This design was run with a modified .lib file in place of the original IHP SG13G2 PDK's. Gate delays, capacitances and power were changed (see the excerpt below), so these are not the results of the original IHP SG13G2. The PDK's .lef, .gds and wire RC files are unchanged.

### config.mk
export PLATFORM = ihp-sg13g2
export DESIGN_NAME = serial_alu_flat
export DESIGN_NICKNAME = d
export VERILOG_FILES = /design/src/rtl/mpu_alu_pkg.sv /design/src/rtl/serial_alu_if.sv /design/src/rtl/serial_alu_slice.sv /design/src/rtl/serial_alu.sv /design/src/flat_wrapper.sv
export SDC_FILE = /design/constraint.sdc
export NUM_CORES = 1
export LEC_CHECK = 0
export BUFFER_PORTS_ARGS = -buffer_cell sg13g2_buf_2
export CAP_MARGIN = 20
export CORE_MARGIN = 17
export CORE_UTILIZATION = 41
export DETAILED_ROUTE_END_ITERATION = 7
export HOLD_SLACK_MARGIN = 0.06
export LIB_FILES = /design/modified/sg13g2_stdcell_typ_1p20V_25C.lib
export PLACE_DENSITY = 0.69
export SLEW_MARGIN = 0
export SYNTH_ARGS = -nofsm -noshare
export SYNTH_HDL_FRONTEND = slang
export SYNTH_SLANG_ARGS = --single-unit
### constraint.sdc
create_clock -name clk -period 2.6 [get_ports clk]
set_input_delay 0.13 -clock clk [delete_from_list [all_inputs] [get_ports clk]]
set_output_delay 0.13 -clock clk [all_outputs]
set_load 0.01 [all_outputs]
### src/rtl/mpu_alu_pkg.sv
// Shared definitions for the bit-serial ALU: operation codes and FSM state encoding.
package mpu_alu_pkg;

  localparam logic [2:0] OP_AND  = 3'b000;
  localparam logic [2:0] OP_OR   = 3'b001;
  localparam logic [2:0] OP_XOR  = 3'b010;
  localparam logic [2:0] OP_NAND = 3'b011;
  localparam logic [2:0] OP_NOR  = 3'b100;
  localparam logic [2:0] OP_NOTA = 3'b101;
  localparam logic [2:0] OP_ADD  = 3'b110;
  localparam logic [2:0] OP_SUB  = 3'b111;

  typedef enum logic [1:0] {
    IDLE = 2'd0,
    RUN  = 2'd1,
    DONE = 2'd2
  } state_t;

  // ADD and SUB are the only ops that use the carry chain.
  function automatic logic is_arith(input logic [2:0] op);
    return (op == OP_ADD) || (op == OP_SUB);
  endfunction

endpackage

### src/rtl/serial_alu_if.sv
// Operand/result bundle between the requester and the serial ALU.
interface serial_alu_if #(parameter int WIDTH = 8);
  logic             start;
  logic [2:0]       op;
  logic [WIDTH-1:0] a;
  logic [WIDTH-1:0] b;
  logic             busy;
  logic             done;
  logic [WIDTH-1:0] result;
  logic             carry;
  logic             zero;

  modport master (output start, op, a, b, input busy, done, result, carry, zero);
  modport slave  (input start, op, a, b, output busy, done, result, carry, zero);
endinterface

### src/rtl/serial_alu_slice.sv
// Combinational one-bit ALU slice built from gate primitives; b is inverted here for SUB.
module serial_alu_slice
  import mpu_alu_pkg::*;
(
  input  logic       a_bit,
  input  logic       b_bit,
  input  logic       cin,
  input  logic [2:0] op,
  output logic       r_bit,
  output logic       cout
);

  logic is_sub_s;
  logic b_eff_s;
  logic and_s, or_s, xor_s, nand_s, nor_s, nota_s;
  logic hx_s, sum_s, c1_s, c2_s;

  assign is_sub_s = (op == OP_SUB);

  xor  u_binv (b_eff_s, b_bit, is_sub_s);
  and  u_and  (and_s,  a_bit, b_bit);
  or   u_or   (or_s,   a_bit, b_bit);
  xor  u_xor  (xor_s,  a_bit, b_bit);
  nand u_nand (nand_s, a_bit, b_bit);
  nor  u_nor  (nor_s,  a_bit, b_bit);
  not  u_nota (nota_s, a_bit);

  // Full adder on the (possibly inverted) b bit.
  xor  u_fa_x1 (hx_s,  a_bit, b_eff_s);
  xor  u_fa_x2 (sum_s, hx_s,  cin);
  and  u_fa_a1 (c1_s,  a_bit, b_eff_s);
  and  u_fa_a2 (c2_s,  hx_s,  cin);
  or   u_fa_o1 (cout,  c1_s,  c2_s);

  // Result bit select by operation.
  always_comb begin
    r_bit = 1'b0;
    case (op)
      OP_AND:  r_bit = and_s;
      OP_OR:   r_bit = or_s;
      OP_XOR:  r_bit = xor_s;
      OP_NAND: r_bit = nand_s;
      OP_NOR:  r_bit = nor_s;
      OP_NOTA: r_bit = nota_s;
      OP_ADD:  r_bit = sum_s;
      OP_SUB:  r_bit = sum_s;
      default: r_bit = 1'b0;
    endcase
  end

endmodule

### src/rtl/serial_alu.sv
// Bit-serial ALU: captures operands on start, processes one bit per clock LSB first,
// and registers result/carry/zero with a one-cycle done pulse.
module serial_alu
  import mpu_alu_pkg::*;
#(
  parameter int WIDTH = 8
) (
  input  logic         clk,
  input  logic         rst,
  serial_alu_if.slave  bus
);

  localparam int CW = (WIDTH > 2) ? $clog2(WIDTH) : 1;
  localparam logic [CW-1:0] LAST = CW'(WIDTH - 1);

  state_t           state_r, state_nx;
  logic [CW-1:0]    cnt_r;
  logic [WIDTH-1:0] a_r, b_r, acc_r, result_r;
  logic [2:0]       op_r;
  logic             cy_r, carry_r, zero_r, busy_r, done_r;
  logic             accept_s, last_s;
  logic             r_bit_s, cout_s;
  logic [WIDTH-1:0] acc_nx_s;

  serial_alu_slice u_slice (
    .a_bit (a_r[0]),
    .b_bit (b_r[0]),
    .cin   (cy_r),
    .op    (op_r),
    .r_bit (r_bit_s),
    .cout  (cout_s)
  );

  assign acc_nx_s = {r_bit_s, acc_r[WIDTH-1:1]};

  // State register.
  always_ff @(posedge clk) begin
    if (rst) begin
      state_r <= IDLE;
    end else begin
      state_r <= state_nx;
    end
  end

  // Next-state decode plus accept / final-step strobes.
  always_comb begin
    state_nx = state_r;
    accept_s = 1'b0;
    last_s   = 1'b0;
    case (state_r)
      IDLE: begin
        if (bus.start) begin
          state_nx = RUN;
          accept_s = 1'b1;
        end else begin
          state_nx = IDLE;
        end
      end
      RUN: begin
        if (cnt_r == LAST) begin
          state_nx = DONE;
          last_s   = 1'b1;
        end else begin
          state_nx = RUN;
        end
      end
      DONE:    state_nx = IDLE;
      default: state_nx = IDLE;
    endcase
  end

  // Operand shift registers, bit counter, carry chain and output registers.
  always_ff @(posedge clk) begin
    if (rst) begin
      cnt_r    <= {CW{1'b0}};
      a_r      <= {WIDTH{1'b0}};
      b_r      <= {WIDTH{1'b0}};
      op_r     <= 3'b000;
      acc_r    <= {WIDTH{1'b0}};
      cy_r     <= 1'b0;
      result_r <= {WIDTH{1'b0}};
      carry_r  <= 1'b0;
      zero_r   <= 1'b0;
      busy_r   <= 1'b0;
      done_r   <= 1'b0;
    end else begin
      busy_r <= (state_nx == RUN);
      done_r <= last_s;
      if (accept_s) begin
        a_r   <= bus.a;
        b_r   <= bus.b;
        op_r  <= bus.op;
        cnt_r <= {CW{1'b0}};
        // SUB is a + ~b + 1: the +1 enters as the initial carry.
        cy_r  <= (bus.op == OP_SUB);
      end else if (state_r == RUN) begin
        a_r   <= {1'b0, a_r[WIDTH-1:1]};
        b_r   <= {1'b0, b_r[WIDTH-1:1]};
        acc_r <= acc_nx_s;
        cnt_r <= cnt_r + CW'(1);
        cy_r  <= is_arith(op_r) ? cout_s : 1'b0;
        if (last_s) begin
          result_r <= acc_nx_s;
          carry_r  <= is_arith(op_r) ? cout_s : 1'b0;
          zero_r   <= (acc_nx_s == {WIDTH{1'b0}});
        end
      end
    end
  end

  assign bus.busy   = busy_r;
  assign bus.done   = done_r;
  assign bus.result = result_r;
  assign bus.carry  = carry_r;
  assign bus.zero   = zero_r;

endmodule

### src/flat_wrapper.sv
// flat-port wrapper written by rule: the top's interface ports become plain ports
module serial_alu_flat import mpu_alu_pkg::*;
#(
  parameter int WIDTH = 8
)
  (clk, rst, bus_start, bus_op, bus_a, bus_b, bus_busy, bus_done, bus_result, bus_carry, bus_zero);
  serial_alu_if #(.WIDTH(WIDTH)) bus_i ();
  input  logic clk;
  input  logic rst;
  input wire logic [$bits(bus_i.start)-1:0] bus_start;
  input wire logic [$bits(bus_i.op)-1:0] bus_op;
  input wire logic [$bits(bus_i.a)-1:0] bus_a;
  input wire logic [$bits(bus_i.b)-1:0] bus_b;
  output wire logic [$bits(bus_i.busy)-1:0] bus_busy;
  output wire logic [$bits(bus_i.done)-1:0] bus_done;
  output wire logic [$bits(bus_i.result)-1:0] bus_result;
  output wire logic [$bits(bus_i.carry)-1:0] bus_carry;
  output wire logic [$bits(bus_i.zero)-1:0] bus_zero;
  assign bus_i.start = bus_start;
  assign bus_i.op = bus_op;
  assign bus_i.a = bus_a;
  assign bus_i.b = bus_b;
  assign bus_busy = bus_i.busy;
  assign bus_done = bus_i.done;
  assign bus_result = bus_i.result;
  assign bus_carry = bus_i.carry;
  assign bus_zero = bus_i.zero;
  serial_alu #(.WIDTH(WIDTH)) u_core (.clk(clk), .rst(rst), .bus(bus_i));
endmodule
### ihp-sg13g2_excerpts/config.mk
# Some lines of ihp-sg13g2/config.mk
# A value set with ?= is a default, which the design's own settings replace.
export DONT_USE_CELLS += \
sg13g2_lgcp_1 \
sg13g2_sighold \
sg13g2_slgcp_1 \
sg13g2_dfrbp_2
export IO_PLACER_V ?= Metal2
export IO_PLACER_H ?= Metal3
export MIN_ROUTING_LAYER    ?= Metal2
export MAX_ROUTING_LAYER    ?= Metal5
### ihp-sg13g2_excerpts/tech.lef
# Some lines of ihp-sg13g2/lef/sg13g2_tech.lef
LAYER Metal1
  TYPE ROUTING ;
  DIRECTION HORIZONTAL ;
  PITCH 0.42 ;
  WIDTH 0.16 ;
END Metal1
LAYER Metal2
  TYPE ROUTING ;
  DIRECTION VERTICAL ;
  PITCH 0.48 ;
  WIDTH 0.20 ;
END Metal2
LAYER Metal3
  TYPE ROUTING ;
  DIRECTION HORIZONTAL ;
  PITCH 0.42 ;
  WIDTH 0.20 ;
END Metal3
LAYER Metal4
  TYPE ROUTING ;
  DIRECTION VERTICAL ;
  PITCH 0.48 ;
  WIDTH 0.20 ;
END Metal4
LAYER Metal5
  TYPE ROUTING ;
  DIRECTION HORIZONTAL ;
  PITCH 0.42 ;
  WIDTH 0.20 ;
END Metal5
# Some lines of ihp-sg13g2/lef/sg13g2_stdcell.lef
SITE CoreSite
  CLASS CORE ;
  SIZE 0.48 BY 3.78 ;
END CoreSite
### ihp-sg13g2_excerpts/setRC.tcl
# Some lines of ihp-sg13g2/setRC.tcl
# kohm/um and pF/um, for estimates until the routed wires are extracted.
set_layer_rc -layer Metal2 -resistance 2.53519E-03 -capacitance 1.69121E-04
set_layer_rc -layer Metal3 -resistance 1.54329E-03 -capacitance 1.82832E-04
set_layer_rc -layer Metal4 -resistance 6.31424E-04 -capacitance 1.66454E-04
set_layer_rc -layer Metal5 -resistance 6.84051E-04 -capacitance 8.57431E-05
set_wire_rc -signal -resistance 2.07259E-03 -capacitance 1.73072E-04
set_wire_rc -clock -resistance 2.48603E-03 -capacitance 1.44812E-04
### ihp-sg13g2_excerpts/modified/cells.lib
/* modified .lib: these are not the original PDK's values */
/* An excerpt, not the whole library; the values are the modified ones that the flow read. It holds,
   for a selection of cell families, the type with the most total area after synthesis (run 1). Some
   cells of the worst setup path after synthesis (run 1) are included. Some of that path's arcs have
   their delay table, with only the index points near the path's slews and loads. Where several
   tables fit an arc's edges, the slowest sets its delay; tables that set no delay on this path are
   left out. Further tables are examples, with their first few index points only. Other cells,
   attributes and tables are omitted. */
/* /design/modified/sg13g2_stdcell_typ_1p20V_25C.lib (modified) */
library (sg13g2_stdcell_typ_1p20V_25C) {
  delay_model : table_lookup;
  capacitive_load_unit (1,pf);
  leakage_power_unit : "1pW";
  time_unit : "1ns";
  voltage_unit : "1V";
  nom_voltage : 1.2;
  power_lut_template (POWER_7x7ds1) {
    variable_1 : input_transition_time;
    variable_2 : total_output_net_capacitance;
  }
  lu_table_template (TIMING_DELAY_7x7ds1) {
    variable_1 : input_net_transition;
    variable_2 : total_output_net_capacitance;
  }
  power_lut_template (passive_POWER_7x1ds1) {
    variable_1 : input_transition_time;
  }
  cell (sg13g2_a21oi_1) {
    area : 9.072;
    cell_leakage_power : 91.5816;
    pin (Y) {
      direction : "output";
      function : "!((A1*A2)+B1)";
    }
    pin (A1) {
      direction : "input";
      capacitance : 0.00262211;
      rise_capacitance : 0.00259775;
      fall_capacitance : 0.00264647;
    }
    pin (A2) {
      direction : "input";
      capacitance : 0.00265306;
      rise_capacitance : 0.00269336;
      fall_capacitance : 0.00261275;
    }
    pin (B1) {
      direction : "input";
      capacitance : 0.00250411;
      rise_capacitance : 0.00256546;
      fall_capacitance : 0.00244278;
    }
  }
  cell (sg13g2_a21oi_2) {
    area : 14.5152;
    pin (Y) {
      direction : "output";
      function : "!((A1*A2)+B1)";
      timing () {
        related_pin : "A2";
        timing_sense : negative_unate;
        timing_type : combinational;
        cell_rise (TIMING_DELAY_7x7ds1) {
          index_1 ("0.0186, 0.0966");
          index_2 ("0.001, 0.0468");
          values ( \
            "0.0683338, 0.248869", \
            "0.105255, 0.293267" \
          );
        }
      }
    }
    pin (A1) {
      direction : "input";
      capacitance : 0.00505734;
      rise_capacitance : 0.00500956;
      fall_capacitance : 0.00510513;
    }
    pin (A2) {
      direction : "input";
      capacitance : 0.00528984;
      rise_capacitance : 0.00536908;
      fall_capacitance : 0.0052106;
    }
    pin (B1) {
      direction : "input";
      capacitance : 0.0049069;
      rise_capacitance : 0.00503004;
      fall_capacitance : 0.00478375;
    }
  }
  cell (sg13g2_and2_1) {
    area : 9.072;
    cell_leakage_power : 93.5748;
    pin (X) {
      direction : "output";
      function : "(A*B)";
      timing () {
        related_pin : "A";
        timing_sense : positive_unate;
        timing_type : combinational;
        cell_rise (TIMING_DELAY_7x7ds1) {
          index_1 ("0.0186, 0.0966, 0.174");
          index_2 ("0.001, 0.0234");
          values ( \
            "0.0822089, 0.167502", \
            "0.122124, 0.208624", \
            "0.148318, 0.235842" \
          );
        }
      }
    }
    pin (A) {
      direction : "input";
      capacitance : 0.0029748;
      rise_capacitance : 0.00297691;
      fall_capacitance : 0.00297267;
    }
    pin (B) {
      direction : "input";
      capacitance : 0.00296726;
      rise_capacitance : 0.00302971;
      fall_capacitance : 0.00290481;
    }
  }
  cell (sg13g2_buf_8) {
    area : 23.5872;
    cell_leakage_power : 893.57;
    pin (X) {
      direction : "output";
      function : "A";
      timing () {
        related_pin : "A";
        timing_sense : positive_unate;
        timing_type : combinational;
        cell_rise (TIMING_DELAY_7x7ds1) {
          index_1 ("0.0186, 0.0966, 0.174");
          index_2 ("0.001, 0.1872");
          values ( \
            "0.0838056, 0.193066", \
            "0.140518, 0.251543", \
            "0.177414, 0.291384" \
          );
        }
      }
    }
    pin (A) {
      direction : "input";
      capacitance : 0.00907973;
      rise_capacitance : 0.00923138;
      fall_capacitance : 0.00892808;
    }
  }
  cell (sg13g2_dfrbpq_1) {
    area : 48.9888;
    cell_leakage_power : 449.254;
    pin (Q) {
      direction : "output";
      function : "IQ";
      timing () {
        related_pin : "CLK";
        timing_sense : non_unate;
        timing_type : rising_edge;
        cell_rise (TIMING_DELAY_7x7ds1) {
          index_1 ("0.0186, 0.0966, 0.174");
          index_2 ("0.001, 0.0234");
          values ( \
            "0.164128, 0.232634", \
            "0.203577, 0.272687", \
            "0.23053, 0.299513" \
          );
        }
      }
    }
    pin (CLK) {
      direction : "input";
      capacitance : 0.00324053;
      rise_capacitance : 0.00347414;
      fall_capacitance : 0.00296797;
      internal_power () {
        rise_power (passive_POWER_7x1ds1) {
          index_1 ("0.0186, 0.0966");
          values ( \
            "0.0114887, 0.0110869" \
          );
        }
      }
    }
    pin (D) {
      direction : "input";
      capacitance : 0.00166096;
      rise_capacitance : 0.00164915;
      fall_capacitance : 0.00167277;
    }
    pin (RESET_B) {
      direction : "input";
      capacitance : 0.00595139;
      rise_capacitance : 0.00596301;
      fall_capacitance : 0.0059417;
    }
    ff (IQ,IQN) {
      clear : "RESET_B'";
      clocked_on : "CLK";
      next_state : "D";
    }
  }
  cell (sg13g2_inv_1) {
    area : 5.4432;
    cell_leakage_power : 56.7029;
    pin (Y) {
      direction : "output";
      function : "!(A)";
      timing () {
        related_pin : "A";
        timing_sense : negative_unate;
        timing_type : combinational;
        cell_rise (TIMING_DELAY_7x7ds1) {
          index_1 ("0.0186, 0.0966, 0.174");
          index_2 ("0.001, 0.0234, 0.039");
          values ( \
            "0.0242663, 0.100178, 0.151202", \
            "0.0470034, 0.150307, 0.203364", \
            "0.058362, 0.190015, 0.24926" \
          );
        }
      }
    }
    pin (A) {
      direction : "input";
      capacitance : 0.00263805;
      rise_capacitance : 0.00268566;
      fall_capacitance : 0.00259045;
    }
  }
  cell (sg13g2_mux2_1) {
    area : 18.144;
    cell_leakage_power : 339.948;
    pin (X) {
      direction : "output";
      function : "(!S*A0)+(S*A1)";
      timing () {
        related_pin : "A0";
        timing_sense : positive_unate;
        timing_type : combinational;
        cell_rise (TIMING_DELAY_7x7ds1) {
          index_1 ("0.0186, 0.0966, 0.174");
          index_2 ("0.001, 0.0234");
          values ( \
            "0.153192, 0.290128", \
            "0.222054, 0.359635", \
            "0.268915, 0.408227" \
          );
        }
      }
    }
    pin (A0) {
      direction : "input";
      capacitance : 0.00244688;
      rise_capacitance : 0.00248425;
      fall_capacitance : 0.00240951;
    }
    pin (A1) {
      direction : "input";
      capacitance : 0.00253846;
      rise_capacitance : 0.00257567;
      fall_capacitance : 0.00250124;
    }
    pin (S) {
      direction : "input";
      capacitance : 0.00444427;
      rise_capacitance : 0.004485;
      fall_capacitance : 0.00440355;
    }
  }
  cell (sg13g2_nand2_1) {
    area : 7.2576;
    cell_leakage_power : 70.6837;
    pin (Y) {
      direction : "output";
      function : "!(A*B)";
      internal_power () {
        related_pin : "B";
        rise_power (POWER_7x7ds1) {
          index_1 ("0.0186, 0.0966");
          index_2 ("0.001, 0.0234, 0.039");
          values ( \
            "0.00113171, 0.00121731, 0.00120299", \
            "0.0010432, 0.00113833, 0.00114134" \
          );
        }
      }
    }
    pin (A) {
      direction : "input";
      capacitance : 0.0034054;
      rise_capacitance : 0.00345462;
      fall_capacitance : 0.00335618;
    }
    pin (B) {
      direction : "input";
      capacitance : 0.00351418;
      rise_capacitance : 0.00365332;
      fall_capacitance : 0.00337504;
    }
  }
  cell (sg13g2_nand3b_1) {
    area : 12.7008;
    pin (Y) {
      direction : "output";
      function : "!(!A_N*B*C)";
      timing () {
        related_pin : "A_N";
        timing_sense : positive_unate;
        timing_type : combinational;
        cell_rise (TIMING_DELAY_7x7ds1) {
          index_1 ("0.0186, 0.0966, 0.174");
          index_2 ("0.001, 0.0234, 0.039");
          values ( \
            "0.0955397, 0.20793, 0.283328", \
            "0.153724, 0.267215, 0.342867", \
            "0.190674, 0.304935, 0.380688" \
          );
        }
      }
    }
    pin (A_N) {
      direction : "input";
      capacitance : 0.00262262;
      rise_capacitance : 0.00265797;
      fall_capacitance : 0.00258726;
    }
    pin (B) {
      direction : "input";
      capacitance : 0.00350825;
      rise_capacitance : 0.00363297;
      fall_capacitance : 0.00338351;
    }
    pin (C) {
      direction : "input";
      capacitance : 0.00352801;
      rise_capacitance : 0.00367116;
      fall_capacitance : 0.00338487;
    }
  }
  cell (sg13g2_nor2_1) {
    area : 7.2576;
    cell_leakage_power : 117.751;
    pin (Y) {
      direction : "output";
      function : "!(A+B)";
      timing () {
        related_pin : "A";
        timing_sense : negative_unate;
        timing_type : combinational;
        cell_rise (TIMING_DELAY_7x7ds1) {
          index_1 ("0.0186, 0.0966");
          index_2 ("0.001, 0.0234, 0.039");
          values ( \
            "0.0826374, 0.340646, 0.517511", \
            "0.129253, 0.401959, 0.579418" \
          );
        }
      }
      internal_power () {
        related_pin : "B";
        rise_power (POWER_7x7ds1) {
          index_1 ("0.0186, 0.0966, 0.174");
          index_2 ("0.001, 0.0234");
          values ( \
            "0.00182498, 0.00216632", \
            "0.00175682, 0.00195938", \
            "0.00188272, 0.00194131" \
          );
        }
      }
    }
    pin (A) {
      direction : "input";
      capacitance : 0.00282783;
      rise_capacitance : 0.00280133;
      fall_capacitance : 0.00285434;
    }
    pin (B) {
      direction : "input";
      capacitance : 0.00271473;
      rise_capacitance : 0.00278328;
      fall_capacitance : 0.00264617;
    }
  }
  cell (sg13g2_o21ai_1) {
    area : 9.072;
    cell_leakage_power : 89.9144;
    pin (Y) {
      direction : "output";
      function : "!((A1+A2)*B1)";
      timing () {
        related_pin : "A1";
        timing_sense : negative_unate;
        timing_type : combinational;
        cell_rise (TIMING_DELAY_7x7ds1) {
          index_1 ("0.0186, 0.0966, 0.174");
          index_2 ("0.001, 0.0234");
          values ( \
            "0.134351, 0.44949", \
            "0.19165, 0.514624", \
            "0.228907, 0.570368" \
          );
        }
      }
    }
    pin (A1) {
      direction : "input";
      capacitance : 0.00310183;
      rise_capacitance : 0.00318705;
      fall_capacitance : 0.00301661;
    }
    pin (A2) {
      direction : "input";
      capacitance : 0.00307335;
      rise_capacitance : 0.00324534;
      fall_capacitance : 0.00290137;
    }
    pin (B1) {
      direction : "input";
      capacitance : 0.00295286;
      rise_capacitance : 0.00303565;
      fall_capacitance : 0.00287007;
    }
  }
  cell (sg13g2_or4_1) {
    area : 14.5152;
    cell_leakage_power : 165.065;
    pin (X) {
      direction : "output";
      function : "(A+B+C+D)";
      timing () {
        related_pin : "B";
        timing_sense : positive_unate;
        timing_type : combinational;
        cell_fall (TIMING_DELAY_7x7ds1) {
          index_1 ("0.174, 0.3294");
          index_2 ("0.001, 0.0234, 0.039");
          values ( \
            "0.396123, 0.548721, 0.621197", \
            "0.449593, 0.607316, 0.680919" \
          );
        }
      }
    }
    pin (A) {
      direction : "input";
      capacitance : 0.00336421;
      rise_capacitance : 0.00338133;
      fall_capacitance : 0.00334708;
    }
    pin (B) {
      direction : "input";
      capacitance : 0.0032463;
      rise_capacitance : 0.00329193;
      fall_capacitance : 0.00320068;
    }
    pin (C) {
      direction : "input";
      capacitance : 0.00320371;
      rise_capacitance : 0.00326998;
      fall_capacitance : 0.00313745;
    }
    pin (D) {
      direction : "input";
      capacitance : 0.00309698;
      rise_capacitance : 0.00323254;
      fall_capacitance : 0.00296141;
    }
  }
  cell (sg13g2_tiehi) {
    area : 7.2576;
    cell_leakage_power : 48.7755;
    pin (L_HI) {
      direction : "output";
      function : "1";
    }
  }
  cell (sg13g2_xor2_1) {
    area : 14.5152;
    cell_leakage_power : 188.513;
    pin (X) {
      direction : "output";
      function : "(A^B)";
      timing () {
        related_pin : "A";
        timing_sense : positive_unate;
        timing_type : combinational;
        when : "!B";
        cell_rise (TIMING_DELAY_7x7ds1) {
          index_1 ("0.0186, 0.0966, 0.174");
          index_2 ("0.001, 0.0234");
          values ( \
            "0.0768639, 0.220035", \
            "0.116311, 0.258757", \
            "0.142965, 0.284734" \
          );
        }
      }
    }
    pin (A) {
      direction : "input";
      capacitance : 0.00775611;
      rise_capacitance : 0.00784843;
      fall_capacitance : 0.00766379;
    }
    pin (B) {
      direction : "input";
      capacitance : 0.00693307;
      rise_capacitance : 0.00704264;
      fall_capacitance : 0.00682351;
    }
  }
}
(results with the modified .lib)
# After elaboration in Yosys (flattened, before gate mapping)
# Index checks and enable logic that the tools add are counted.
dict set report word_totals {
  ff_bits 45
  in_bits 22
  elab_cells 61
}
dict set report classes {
  n_addsub 1
  eq_ne 11
  n_mux 15
  n_bitwise 13
  reduce_logical 9
}
# op n
set op_table {}
lappend op_table {{$mux W8} 4}
lappend op_table {{$eq A3 B3 Y1 const B} 6}
lappend op_table {{$logic_not A8 Y1} 1}
lappend op_table {{$mux W1} 8}
lappend op_table {{$pmux W1 S7} 1}
lappend op_table {{$eq A3 B2 Y1 const B} 2}
lappend op_table {{$eq A2 B1 Y1 const B} 2}
lappend op_table {{$not A1 Y1} 4}
lappend op_table {{$pmux W2 S2} 1}
lappend op_table {{$reduce_or A2 Y1} 2}
lappend op_table {{$xor A1 B1 Y1} 4}
lappend op_table {{$add A3 B1 Y3 const B} 1}
lappend op_table {{$and A1 B1 Y1} 3}
lappend op_table {{$eq A3 B1 Y1 const B} 1}
lappend op_table {{$logic_not A3 Y1} 1}
lappend op_table {{$reduce_and A3 Y1} 1}
lappend op_table {{$logic_not A2 Y1} 1}
lappend op_table {{$mux W2} 1}
lappend op_table {{$or A1 B1 Y1} 2}
lappend op_table {{$reduce_and A2 Y1} 1}
lappend op_table {{$reduce_bool A2 Y1} 1}
lappend op_table {{$logic_or A1 B1 Y1} 1}

# Longest topological paths before layout
# Gate-level depths: netlist (run 1).
dict set report depth {
  depth_word 8
  ltp_mapped 7
  depth_no_buf 5
}

# Hierarchy
# A second synthesis (run 1) with hierarchy kept.
dict set report hier_totals {
  hier_cells 220
  hier_area_um2 3767.8
}
# module n_inst cells_each area_each_um2 seq_area_each_um2
set modules_own_cells {}
lappend modules_own_cells {serial_alu 1 193 3470.3 2057.5}
lappend modules_own_cells {serial_alu_slice 1 27 297.5 0.0}

# Worst setup path after synthesis (run 1)
# No wires, ideal clock.
dict set report synth_path {
  path_kind {register to register}
  startpoint {reg u_core.b_r[0]}
  endpoint {reg u_core.zero_r (netlist: u_core.bus.zero)}
  setup_ps 139
  arrival_ps 1440
  required_ps 2461
  setup_slack_ps 1021
  path_stages_with_launch 7
  synth_period_minus_slack_ps 1579
  cell_sequence {dfrbpq_1 -> buf_8 -> xor2_1 -> nand3b_1 -> nand4_1 -> or4_1 -> a21oi_2}
}
dict set report synth_via {
  elab_chain_cells 5
}
# item line
set synth_lines {}
lappend synth_lines {{from (decl)} serial_alu.sv:18} ;# logic [WIDTH-1:0] a_r, b_r, acc_r, result_r;
lappend synth_lines {{from (signal assigned)} serial_alu.sv:77} ;# b_r <= {WIDTH{1'b0}};
lappend synth_lines {{from (signal assigned)} serial_alu.sv:91} ;# b_r <= bus.b;
lappend synth_lines {{from (signal assigned)} serial_alu.sv:98} ;# b_r <= {1'b0, b_r[WIDTH-1:1]};
lappend synth_lines {{$xor A1 B1 Y1} serial_alu_slice.sv:20} ;# xor u_binv (b_eff_s, b_bit, is_sub_s);
lappend synth_lines {{$xor A1 B1 Y1} serial_alu_slice.sv:29} ;# xor u_fa_x1 (hx_s, a_bit, b_eff_s);
lappend synth_lines {{$xor A1 B1 Y1} serial_alu_slice.sv:30} ;# xor u_fa_x2 (sum_s, hx_s, cin);
lappend synth_lines {{$pmux W1 S7 *} serial_alu_slice.sv:38} ;# case (op)
lappend synth_lines {{$logic_not A8 Y1 *} serial_alu.sv:105} ;# zero_r <= (acc_nx_s == {WIDTH{1'b0}});
lappend synth_lines {{to (signal assigned)} serial_alu.sv:105}
lappend synth_lines {{to (decl)} serial_alu.sv:20} ;# logic cy_r, carry_r, zero_r, busy_r, done_r;
# Every way passes the cells marked *; elsewhere a longest branch is shown, timed or not.
# A chain may end at the register's enable or synchronous reset.

# Final worst setup path (run 1)
# Same ends and word-level chain as after synthesis.

# The excerpt's cells in the synthesized netlist (run 1)
# lib_cell n total_area_um2
set synth_cells_by_type {}
lappend synth_cells_by_type {dfrbpq_1 42 2057.5}
lappend synth_cells_by_type {nor2_1 40 290.3}
lappend synth_cells_by_type {nand2_1 36 261.3}
lappend synth_cells_by_type {mux2_1 14 254.0}
lappend synth_cells_by_type {a21oi_1 18 163.3}
lappend synth_cells_by_type {buf_8 3 70.8}
lappend synth_cells_by_type {xor2_1 4 58.1}
lappend synth_cells_by_type {and2_1 4 36.3}
lappend synth_cells_by_type {inv_1 5 27.2}
lappend synth_cells_by_type {o21ai_1 3 27.2}
lappend synth_cells_by_type {a21oi_2 1 14.5}
lappend synth_cells_by_type {or4_1 1 14.5}
lappend synth_cells_by_type {nand3b_1 1 12.7}
lappend synth_cells_by_type {tiehi 1 7.3}
lappend synth_cells_by_type {{types not in the excerpt (16)} 65 616.7}
lappend synth_cells_by_type {{all cells} 238 3911.7}

# Worst setup path after synthesis (run 1), arc by arc
# No wires, ideal clock.
dict set report synth_launch {
  path_kind {register to register}
  launch_clock_arrival_ns 0.0000
}
# lib_cell arc edges input_slew_ns output_load_pF arc_delay_ns out_arrival_ns
set synth_arcs {}
lappend synth_arcs {dfrbpq_1 {CLK -> Q} {rise -> rise} 0.0000 0.0092 0.1798 0.1798}
lappend synth_arcs {buf_8 {A -> X} {rise -> rise} 0.0512 0.0346 0.1274 0.3072}
lappend synth_arcs {xor2_1 {A -> X} {rise -> rise} 0.0480 0.0090 0.1430 0.4502}
lappend synth_arcs {nand3b_1 {A_N -> Y} {rise -> rise} 0.1109 0.0037 0.1741 0.6243}
lappend synth_arcs {nand4_1 {B -> Y} {rise -> fall} 0.0738 0.0086 0.2640 0.8883}
lappend synth_arcs {or4_1 {B -> X} {fall -> fall} 0.2388 0.0052 0.4475 1.3358}
lappend synth_arcs {a21oi_2 {A2 -> Y} {fall -> rise} 0.0890 0.0016 0.1043 1.4401}
dict set report synth_capture {
  arrival_ns 1.4401
  required_ns 2.4608
  setup_slack_ns 1.0206
}

(results with the modified .lib)
==> impl_metrics.toml, run 1 <==
[run_status]
run_status = "finished clean"

[drt]
dr_wl_metal4_um = 151
routedWlPerCell_um = 18.96
ant_nets = 0
drc = 0
num_vias = 1752
dr.pass1.iters = 4
metal3_length_mm = 2.419
wl_metal2_mm = 3.816
viasPerCell = 5.199
drt_iter0_markers = 79
wl_mm = 6.388

[sta]
setup_viol = 0
fin_crit_sh_pct = 72.29
maxSlewHeadroom_pct = 81.90
period_needed_ns = 1.879
drv_fanout = 0
fin_worst_skew_ns = 0.005054
max_freq_mhz = 532.1
tightest_slew_ns = 0.4539
fin_setup_tns_ns = 0
rsz0062_at_grt = "false"
final_max_slew_viol_count = 0
hold_violations = 0

[floorplanning]
initial_core_util_pct = 42.69
tap_cells = 0
die_w_um = 131.7
die_area_um2 = 17340
rows = 25
design.core.area_um2 = 9163
die_h_um = 131.7
ioPinCount = 34

[pwr]
swShare_pct = 17.40
vdd_ir_drop_max_v = 0.002004
p_int_mw = 1.125
power_mw = 1.362
comb_power_share_pct = 7.3
power_density_nw_per_um2 = 284.4
p_clk_share_pct = 23.3
p_leak_nw = 257.8
seqPwrFrac_pct = 69.5
p_switching_mw = 0.2370

[logic_synthesis]
synth_seq_area_share_pct = 52.60
synth.distinct_cells = 30
synth_cells = 238
ys_seq_elements = 42
syn_avg_cell_area_um2 = 16.44
yosysTopAreaCellShare_pct = 52.60
synth.most_common_cell = "dfrbpq_1"
netlist_top_cells_area = "dfrbpq_1, nor2_1, nand2_1"
synth_common_cells = "dfrbpq_1, nor2_1, nand2_1"
synth_top_area_cell = "dfrbpq_1"
synth_flop_cell = "dfrbpq_1"
mappedNetlistArea_um2 = 3912
ys_warn_count = 1

[global_route]
first_global_vias = 1764
antenna_found_initial = 0
grtUsagemetal2_pct = 15.29
use_metal3_pct = 7.093
grt_use_total_pct = 5.328
grt_busiest_layer = "Metal2"
grtUsagemetal4_pct = 0
grt_max_degree = 9
grt_pass1_wl_mm = 10.38
overflow = 0

[clocking]
cts_tree = "built"
clock_sink_count = 42
htree_levels = 3
cts_resized = 0
cts_buffer_depth = 2
clkTransAtPathRegs_ns = 0.07
clk_latency_ns = 0.37
cts-root-buf = "buf_4"
cts_buffers = 9

[setup_path]
cp_cell_sequence = "buf_1, xor2_1, nand3b_1, nand4_1, or4_1, a21oi_2"
critPathLaunchType = "register"
worstPathMaxFanout = 7
cp_num_buf_inv = 1
critPathSlowestCell = "or4_1"
critPathArrivalTime_ns = 2.12
critPathRequiredTime_ns = 2.84
crit_type = "register to register"
cpPeakStageDelay_ns = 0.47
crit_family = "simple AND/OR/NAND/NOR gates"
endpoint_kind = "register"

[place]
globalplace.congestion = 0.4514
port_buffers = 33
dp_hpwl_mm = 4.906
dp_cells = 317

[layout]
drive_gt1_share_pct = 15.43
layout.nets = 355
nFillCells = 541
fin_cells = 337
multiInputGateArea_um2 = 1657
seqCellArea_um2 = 2058
antennaDiodeCount = 0
syn_to_final_growth_pct = 22.45

[job]
drv_cap = 0

[hold_path]
hold_class = "input port to register"
through the flow:
| stage | util (%) | cell area [um2] | setup WS, ns | hold slack (ns) |
|---|---|---|---|---|
| floorplan | - | 4209 | 1.021 | 0.2787 |
| global placement | 49.01 | 4491 | 0.8051 | 0.3586 |
| detailed placement | 49.01 | 4491 | 0.7600 | 0.3611 |
| CTS | 52.28 | 4790 | 0.7311 | 0.06036 |
| global route | 52.28 | 4790 | 0.5679 | 0.06364 |
| finish | 52.28 | 4790 | 0.7205 | 0.07228 |
layer usage:
layer   up-vias  part of all wire (%)
Metal1      983                     -
Metal2      743                    60
Metal3       26                    38
Metal4        0                   2.4
Metal5        -                     0
sequential cells by signal, summed over array words and instances (netlist names):
register / count
u_core.acc_r: 7
u_core.bus.zero: 1
u_core.a_r: 8
u_core.bus.result: 8
u_core.op_r: 3
u_core.b_r: 8
u_core.cy_r: 1
u_core.state_r: 2
u_core.cnt_r: 3
u_core.bus.carry: 1
cell families (layout without fill, tap and decap cells):
kind of cell	after synthesis	in the layout	share of synthesized area (%)
and+or+nand+nor	128	128	27.04
DFF	42	42	52.60
AOI/OAI and AO/OA	28	28	6.953
buffers and inverters	20	78	4.870
muxes	14	14	6.494
xor gates and xnor gates	5	5	1.855
other	1	42	0.1855
layout by cell type (no fill, tap or decap), types with 3 or more instances in the layout:
cell type,netlist,layout
nand2_1,36,36
a21oi_1,18,18
o21ai_1,3,3
mux2_1,14,14
dlygate4sd3_1,0,5
xor2_1,4,4
and2_1,4,4
buf_4,0,15
nand3_1,4,4
tiehi,1,42
nor3_1,24,24
nor2_1,40,40
dfrbpq_1,42,42
inv_1,5,5
a22oi_1,5,5
buf_1,9,20
buf_2,3,33
nand2b_1,4,4
nor2b_1,5,5
what timing repair did:
| item | CTS | global route |
|---|---|---|
| setup endpoints to repair | 0 | 0 |
| endpoints found under the hold margin | 7 | 0 |
| setup buffers | 0 | 0 |
| hold buffers | 5 | 0 |
worst reg2reg max path: stages (launching register included):
cell      delay (ns)
dfrbpq_1        0.28
buf_1           0.20
xor2_1          0.19
nand3b_1        0.19
nand4_1         0.31
or4_1           0.47
a21oi_2         0.11
power by group through the flow:
stage / clock network (mW) / registers (mW) / logic [mW]
global placement: 0 / 0.964 / 0.0930
finish: 0.317 / 0.946 / 0.0989
floorplan: 0 / 0.962 / 0.0729
CTS: 0.332 / 0.946 / 0.0981
detailed placement: 0 / 0.966 / 0.0942
global route: 0.358 / 0.946 / 0.113
cell type report:
class / instances / area share [%]
Sequential cell: 42 / 42.95
Multi-Input combinational cell: 175 / 34.58
Timing Repair Buffer: 58 / 10.98
Tie cell: 42 / 6.364
Clock buffer: 15 / 4.545
Inverter: 5 / 0.5682
worst paths after layout:
kind                        startpoint              endpoint  slack, ns  cells after the start
setup reg to reg         u_core.b_r[0]       u_core.bus.zero       0.72                      6
hold / removal                bus_b[7]         u_core.b_r[7]       0.07                      3
hold reg to reg   u_core.bus.result[6]  u_core.bus.result[6]       0.38                      2
setup / recovery         u_core.b_r[0]       u_core.bus.zero       0.72                      6
No activity file was read; power rests on OpenSTA's default activity.
==> run 2: changes to the inputs <==
--- a/config.mk
+++ b/config.mk
@@ -12,7 +12,7 @@
 export DETAILED_ROUTE_END_ITERATION = 7
 export HOLD_SLACK_MARGIN = 0.06
 export LIB_FILES = /design/modified/sg13g2_stdcell_typ_1p20V_25C.lib
-export PLACE_DENSITY = 0.69
+export PLACE_DENSITY = 0.71
 export SLEW_MARGIN = 0
 export SYNTH_ARGS = -nofsm -noshare
 export SYNTH_HDL_FRONTEND = slang
==> constraint.sdc (replaced) <==
create_clock -name clk -period 1.6 [get_ports clk]
set_input_delay 0.08 -clock clk [delete_from_list [all_inputs] [get_ports clk]]
set_output_delay 0.08 -clock clk [all_outputs]
set_load 0.01 [all_outputs]
(results with the modified .lib)
==> run 2 against run 1 <==
- the flow now finishes with violations (setup timing)
- maximum frequency is 15% higher
- cell count is 7.4% higher
- combinational power is 91% higher
- hold slack better by 0.15 ns
- register-to-register slack worse by 0.75 ns
- non-clock buffer count is 25 higher
- critical path type unchanged
- utilization is 3.5 points higher
- global-route usage is 0.26 points higher
- clock-buffer cell count stayed put
==> impl_metrics.toml, run 2 (synthesis results as in run 1) <==
[run_status]
run_status = "complete, but fails checks"
violations = "setup timing"

[clocking]
htree_levels = 3
clk_latency_ns = 0.38
clkTransAtPathRegs_ns = 0.07
cts_tree = "built"
cts_buffers = 9
cts-root-buf = "buf_4"
cts_buffer_depth = 2
clock_sink_count = 42

[setup_path]
r2r_slack_ns = -0.03
crit_start = "u_core.b_r[0]"
critPathRequiredTime_ns = 1.84
critPathCapture = "u_core.bus.zero"
worstPathMaxFanout = 6
r2r_end = "u_core.bus.zero"
r2r_cells = 6
rr_startpoint = "u_core.b_r[0]"
critPathLaunchType = "register"
crit_type = "register to register"
critPathArrivalTime_ns = 1.87
endpoint_kind = "register"

[drt]
dr.pass1.iters = 4
drc = 0
drt_iter0_markers = 75
viasPerCell = 5.122
num_vias = 1854
wl_mm = 6.864
ant_nets = 0
routedWlPerCell_um = 18.96

[floorplanning]
rows = 25
die_area_um2 = 17340
ioPinCount = 34
initial_core_util_pct = 42.69
design.core.area_um2 = 9163
die_w_um = 131.7
die_h_um = 131.7
tap_cells = 0

[layout]
layout.nets = 380
final_common_cell = "buf_2"
syn_to_final_growth_pct = 30.71
layout_common_cells = "buf_2, tiehi, nand2_1, dfrbpq_1, nor2_1"
drive_gt1_share_pct = 24.03
nFillCells = 508
fin_cells = 362
multiInputGateArea_um2 = 1740
final_util_pct = 55.80
antennaDiodeCount = 0
seqCellArea_um2 = 2068

[global_route]
antenna_found_initial = 0
grt_max_degree = 9
grt_use_total_pct = 5.591
grt_pass1_wl_mm = 10.89
overflow = 0
first_global_vias = 1881

[hold_path]
hold_class = "input port to register"

[place]
dp_cells = 328
port_buffers = 33
globalplace.congestion = 0.4555
dp_hpwl_mm = 5.012

[sta]
setup_viol = 3
worst_slack_ns = -0.03059
fin_worst_skew_ns = 0.005684
rsz0062_at_grt = "true"
period_needed_ns = 1.631
maxSlewHeadroom_pct = 87.43
final_max_slew_viol_count = 0
max_freq_mhz = 613.3
tightest_slew_ns = 0.3152
hold_violations = 0
fin_crit_sh_pct = 101.9
drv_fanout = 0

[pwr]
power_density_nw_per_um2 = 440.7
power_mw = 2.253
vdd_ir_drop_max_v = 0.002523
p_leak_nw = 249.7

[job]
drv_cap = 0
## run 2: cell types whose count changed in the layout (fill, tap and decap cells not counted), sizes merged
| cell | before | now |
|---|---|---|
| buf | 68 | 92 |
| dlygate4sd3 | 5 | 6 |
## run 2: per-layer routing
layer	global-route usage, %	wire length (um)	part of all wire (%)
Metal4	0	94	1.4
Metal5	0	0	0
Metal3	7.561	2544	37
Metal2	15.89	4224	62
## run 2: worst min path at each step
stage / startpoint / to / cells past startpoint
2_1_floorplan: bus_op[0] / u_core.op_r[0] / 2
3_3_place_gp: u_core.bus.result[6] / u_core.bus.result[6] / 2
3_5_place_dp: u_core.bus.result[4] / u_core.bus.result[4] / 2
4_1_cts: rst / u_core.acc_r[6] / 3
5_1_grt: bus_b[4] / u_core.b_r[4] / 4
6_report: rst / u_core.acc_r[6] / 3
## run 2: per-stage QoR
step                hold WS (ns)  instance area [um2]  worst slack (ns)    TNS, ns
detailed placement        0.3604                 4581          -0.08029    -0.4209
global route              0.2466                 5113           -0.1494    -0.6914
finish                    0.2235                 5113          -0.03059   -0.04118
global placement          0.3634                 4581          -0.02864   -0.06056
floorplan                 0.2287                 4209           0.02064          0
CTS                       0.2291                 4944         -0.002240  -0.002240
## run 2: layout make-up
class / instances / share of cell area [%]
Multi-Input combinational cell: 175 / 34.03
Tie cell: 42 / 5.962
Timing Repair Buffer: 83 / 14.76
Sequential cell: 42 / 40.45
Inverter: 5 / 0.5323
Clock buffer: 15 / 4.258
## run 2: critical path: stages (launching register included)
cell,delay (ns)
dfrbpq_2,0.24
xor2_1,0.17
nand3b_1,0.19
nand4_1,0.28
buf_1,0.20
or4_1,0.30
a21oi_2,0.11
## run 2: repair_timing
item | CTS | global route
endpoints found under the hold margin | 9 | 0
setup buffers | 1 | 12
gates resized for setup | 9 | 22
hold buffers | 6 | 0
endpoints found under the setup margin | 13 | 19
cloned | 0 | 0
pin swaps | 5 | 9
## run 2: where the power goes
part           total [mW]  internal (mW)  switching (mW)
logic               0.189         0.0793           0.110
clock network       0.523          0.248           0.275
registers            1.54           1.52          0.0223
total                2.25           1.85           0.407
==> run 3: changes to the inputs <==
--- a/config.mk
+++ b/config.mk
@@ -12,7 +12,9 @@
 export DETAILED_ROUTE_END_ITERATION = 7
 export HOLD_SLACK_MARGIN = 0.06
 export LIB_FILES = /design/modified/sg13g2_stdcell_typ_1p20V_25C.lib
+export MAX_ROUTING_LAYER = Metal4
 export PLACE_DENSITY = 0.71
+export REMOVE_ABC_BUFFERS = 1
 export SLEW_MARGIN = 0
 export SYNTH_ARGS = -nofsm -noshare
 export SYNTH_HDL_FRONTEND = slang
(results with the modified .lib)
==> run 3 against run 2 <==
- the flow now finishes without violations
- clock-buffer cell count unchanged
- cell area down 0.60%
- setup slack better by 0.10 ns
- clock skew up 0.0023 ns
- total power down 0.73%
- combinational power about the same
- sequential power about the same
- cell count down 1.9%
- critical endpoint unchanged
==> impl_metrics.toml, run 3 (synthesis results as in run 1) <==
[run_status]
run_status = "finished clean"

[setup_path]
rr_startpoint = "u_core.b_r[0]"
r2r_cells = 5
cpPeakStageDelay_ns = 0.44
r2r_end = "u_core.bus.zero"
crit_type = "register to register"
endpoint_kind = "register"
critPathLaunchType = "register"
cp_cell_sequence = "xor2_1, nand3b_1, nand4_1, or4_1, a21oi_2"
worstPathMaxFanout = 7
r2r_slack_ns = 0.07
critPathSlowestCell = "or4_1"
critPathArrivalTime_ns = 1.76
critPathRequiredTime_ns = 1.84

[floorplanning]
tap_cells = 0
design.core.area_um2 = 9163
rows = 25
initial_core_util_pct = 42.69
die_h_um = 131.7
die_w_um = 131.7
ioPinCount = 34
die_area_um2 = 17340

[sta]
tightest_slew_ns = 0.2897
max_freq_mhz = 654.5
rsz0062_at_grt = "true"
setup_viol = 0
period_needed_ns = 1.528
hold_violations = 0
fin_worst_skew_ns = 0.007999
maxSlewHeadroom_pct = 88.44
drv_fanout = 0
fin_setup_tns_ns = 0
fin_crit_sh_pct = 95.49
final_max_slew_viol_count = 0

[global_route]
grt_max_degree = 9
antenna_found_initial = 0
grt_use_total_pct = 7.692
first_global_vias = 1926
overflow = 0
grt_pass1_wl_mm = 11.02

[layout]
layout_common_cells = "tiehi, buf_2, nand2_1, dfrbpq_1, nor2_1"
drive_gt1_share_pct = 22.82
antennaDiodeCount = 0
layout.nets = 373
nFillCells = 508
syn_to_final_growth_pct = 29.92
multiInputGateArea_um2 = 1738
seqCellArea_um2 = 2070
final_common_cell = "tiehi"
final_util_pct = 55.47

[job]
drv_cap = 0

[pwr]
p_leak_nw = 251.5
power_density_nw_per_um2 = 440.2
p_switching_mw = 0.3901
p_clk_share_pct = 22.7
swShare_pct = 17.44
p_int_mw = 1.847
comb_power_share_pct = 8.3
seqPwrFrac_pct = 69.0
vdd_ir_drop_max_v = 0.007523

[drt]
viasPerCell = 5.135
routedWlPerCell_um = 18.72
dr.pass1.iters = 4
drc = 0
wl_mm = 6.647
num_vias = 1823
ant_nets = 0
drt_iter0_markers = 104

[place]
globalplace.congestion = 0.5975
dp_hpwl_mm = 5.065
port_buffers = 33

[clocking]
htree_levels = 3
cts_buffer_depth = 2
cts_tree = "built"
cts-root-buf = "buf_4"
cts_buffers = 9
clkTransAtPathRegs_ns = 0.07
clock_sink_count = 42
clk_latency_ns = 0.36

[hold_path]
hold_end = "u_core.b_r[2]"
hold_class = "input port to register"
whs_path_depth = 4
holdCritStartpoint = "bus_b[2]"
[run 3: cell types whose count changed in the layout (fill, tap and decap cells not counted)]
cell,previous run,this run
buf_2,45,38
buf_1,31,29
buf_8,1,3
dfrbpq_1,36,35
dfrbpq_2,6,7
nand2b_1,3,4
nand2b_2,1,0
nor2_1,33,34
nor2_2,9,8
nor2b_1,4,5
nor2b_2,1,0
nor4_1,1,0
nor4_2,0,1
[run 3: layout make-up]
| cell class | instances | area share (%) |
|---|---|---|
| inverter | 5 | 0.5355 |
| timing repair buffer | 76 | 14.24 |
| clock buffer | 15 | 4.284 |
| sequential | 42 | 40.74 |
| tie | 42 | 5.998 |
| multi-input combinational | 175 | 34.20 |
[run 3: worst max-delay path by stage]
stage                                  from                   end  slack (ns)  cells after the start
after floorplan           u_core.state_r[1]         u_core.a_r[0]       -0.75                      4
after global placement    u_core.state_r[0]         u_core.b_r[4]        0.03                      6
after detailed placement      u_core.b_r[0]  u_core.bus.result[7]       -0.03                      6
after CTS                 u_core.state_r[0]         u_core.b_r[1]       0.009                      6
after global routing          u_core.b_r[0]       u_core.bus.zero       -0.03                      5
final                         u_core.b_r[0]       u_core.bus.zero        0.07                      5
[run 3: worst max-delay path: cells and delay by family (launching register included)]
family	cells	cell delay (ns)
XOR/XNOR	1	0.18
AND/OR/NAND/NOR	3	0.85
flip-flops	1	0.25
AO/OA/AOI/OAI	1	0.11
[run 3: power groups by stage]
stage                     sequential, mW  clock (mW)  combinational [mW]
final                               1.54       0.509               0.186
after detailed placement            1.57           0               0.165
after CTS                           1.54       0.523               0.173
after global routing                1.54       0.568               0.211
after floorplan                     1.57           0              0.0991
after global placement              1.57           0               0.162
[run 3: what timing repair did]
item | CTS | global route
hold buffers | 6 | 0
setup endpoints to repair | 2 | 20
resized for setup | 3 | 22
hold endpoints to repair | 8 | 0
setup buffers | 0 | 3
pin swaps | 3 | 5
[run 3: through the flow]
step	power [mW]	cell area, um2	worst slack [ns]	hold WS, ns	instances
2_1_floorplan	1.665	4046	-0.7501	0.1382	264
3_3_place_gp	1.730	4643	0.03499	0.3547	331
3_5_place_dp	1.734	4643	-0.02710	0.3581	331
4_1_cts	2.235	4964	0.009201	0.2712	352
5_1_grt	2.323	5082	-0.02731	0.2622	355
6_report	2.237	5082	0.07220	0.2696	355
[run 3: metal layers]
metal	GRT usage, %	routed length (um)	vias to the layer above
Metal2	14.07	3879	790
Metal5	-	0	-
Metal3	8.679	2721	16
Metal1	-	-	1017
Metal4	0	46	0
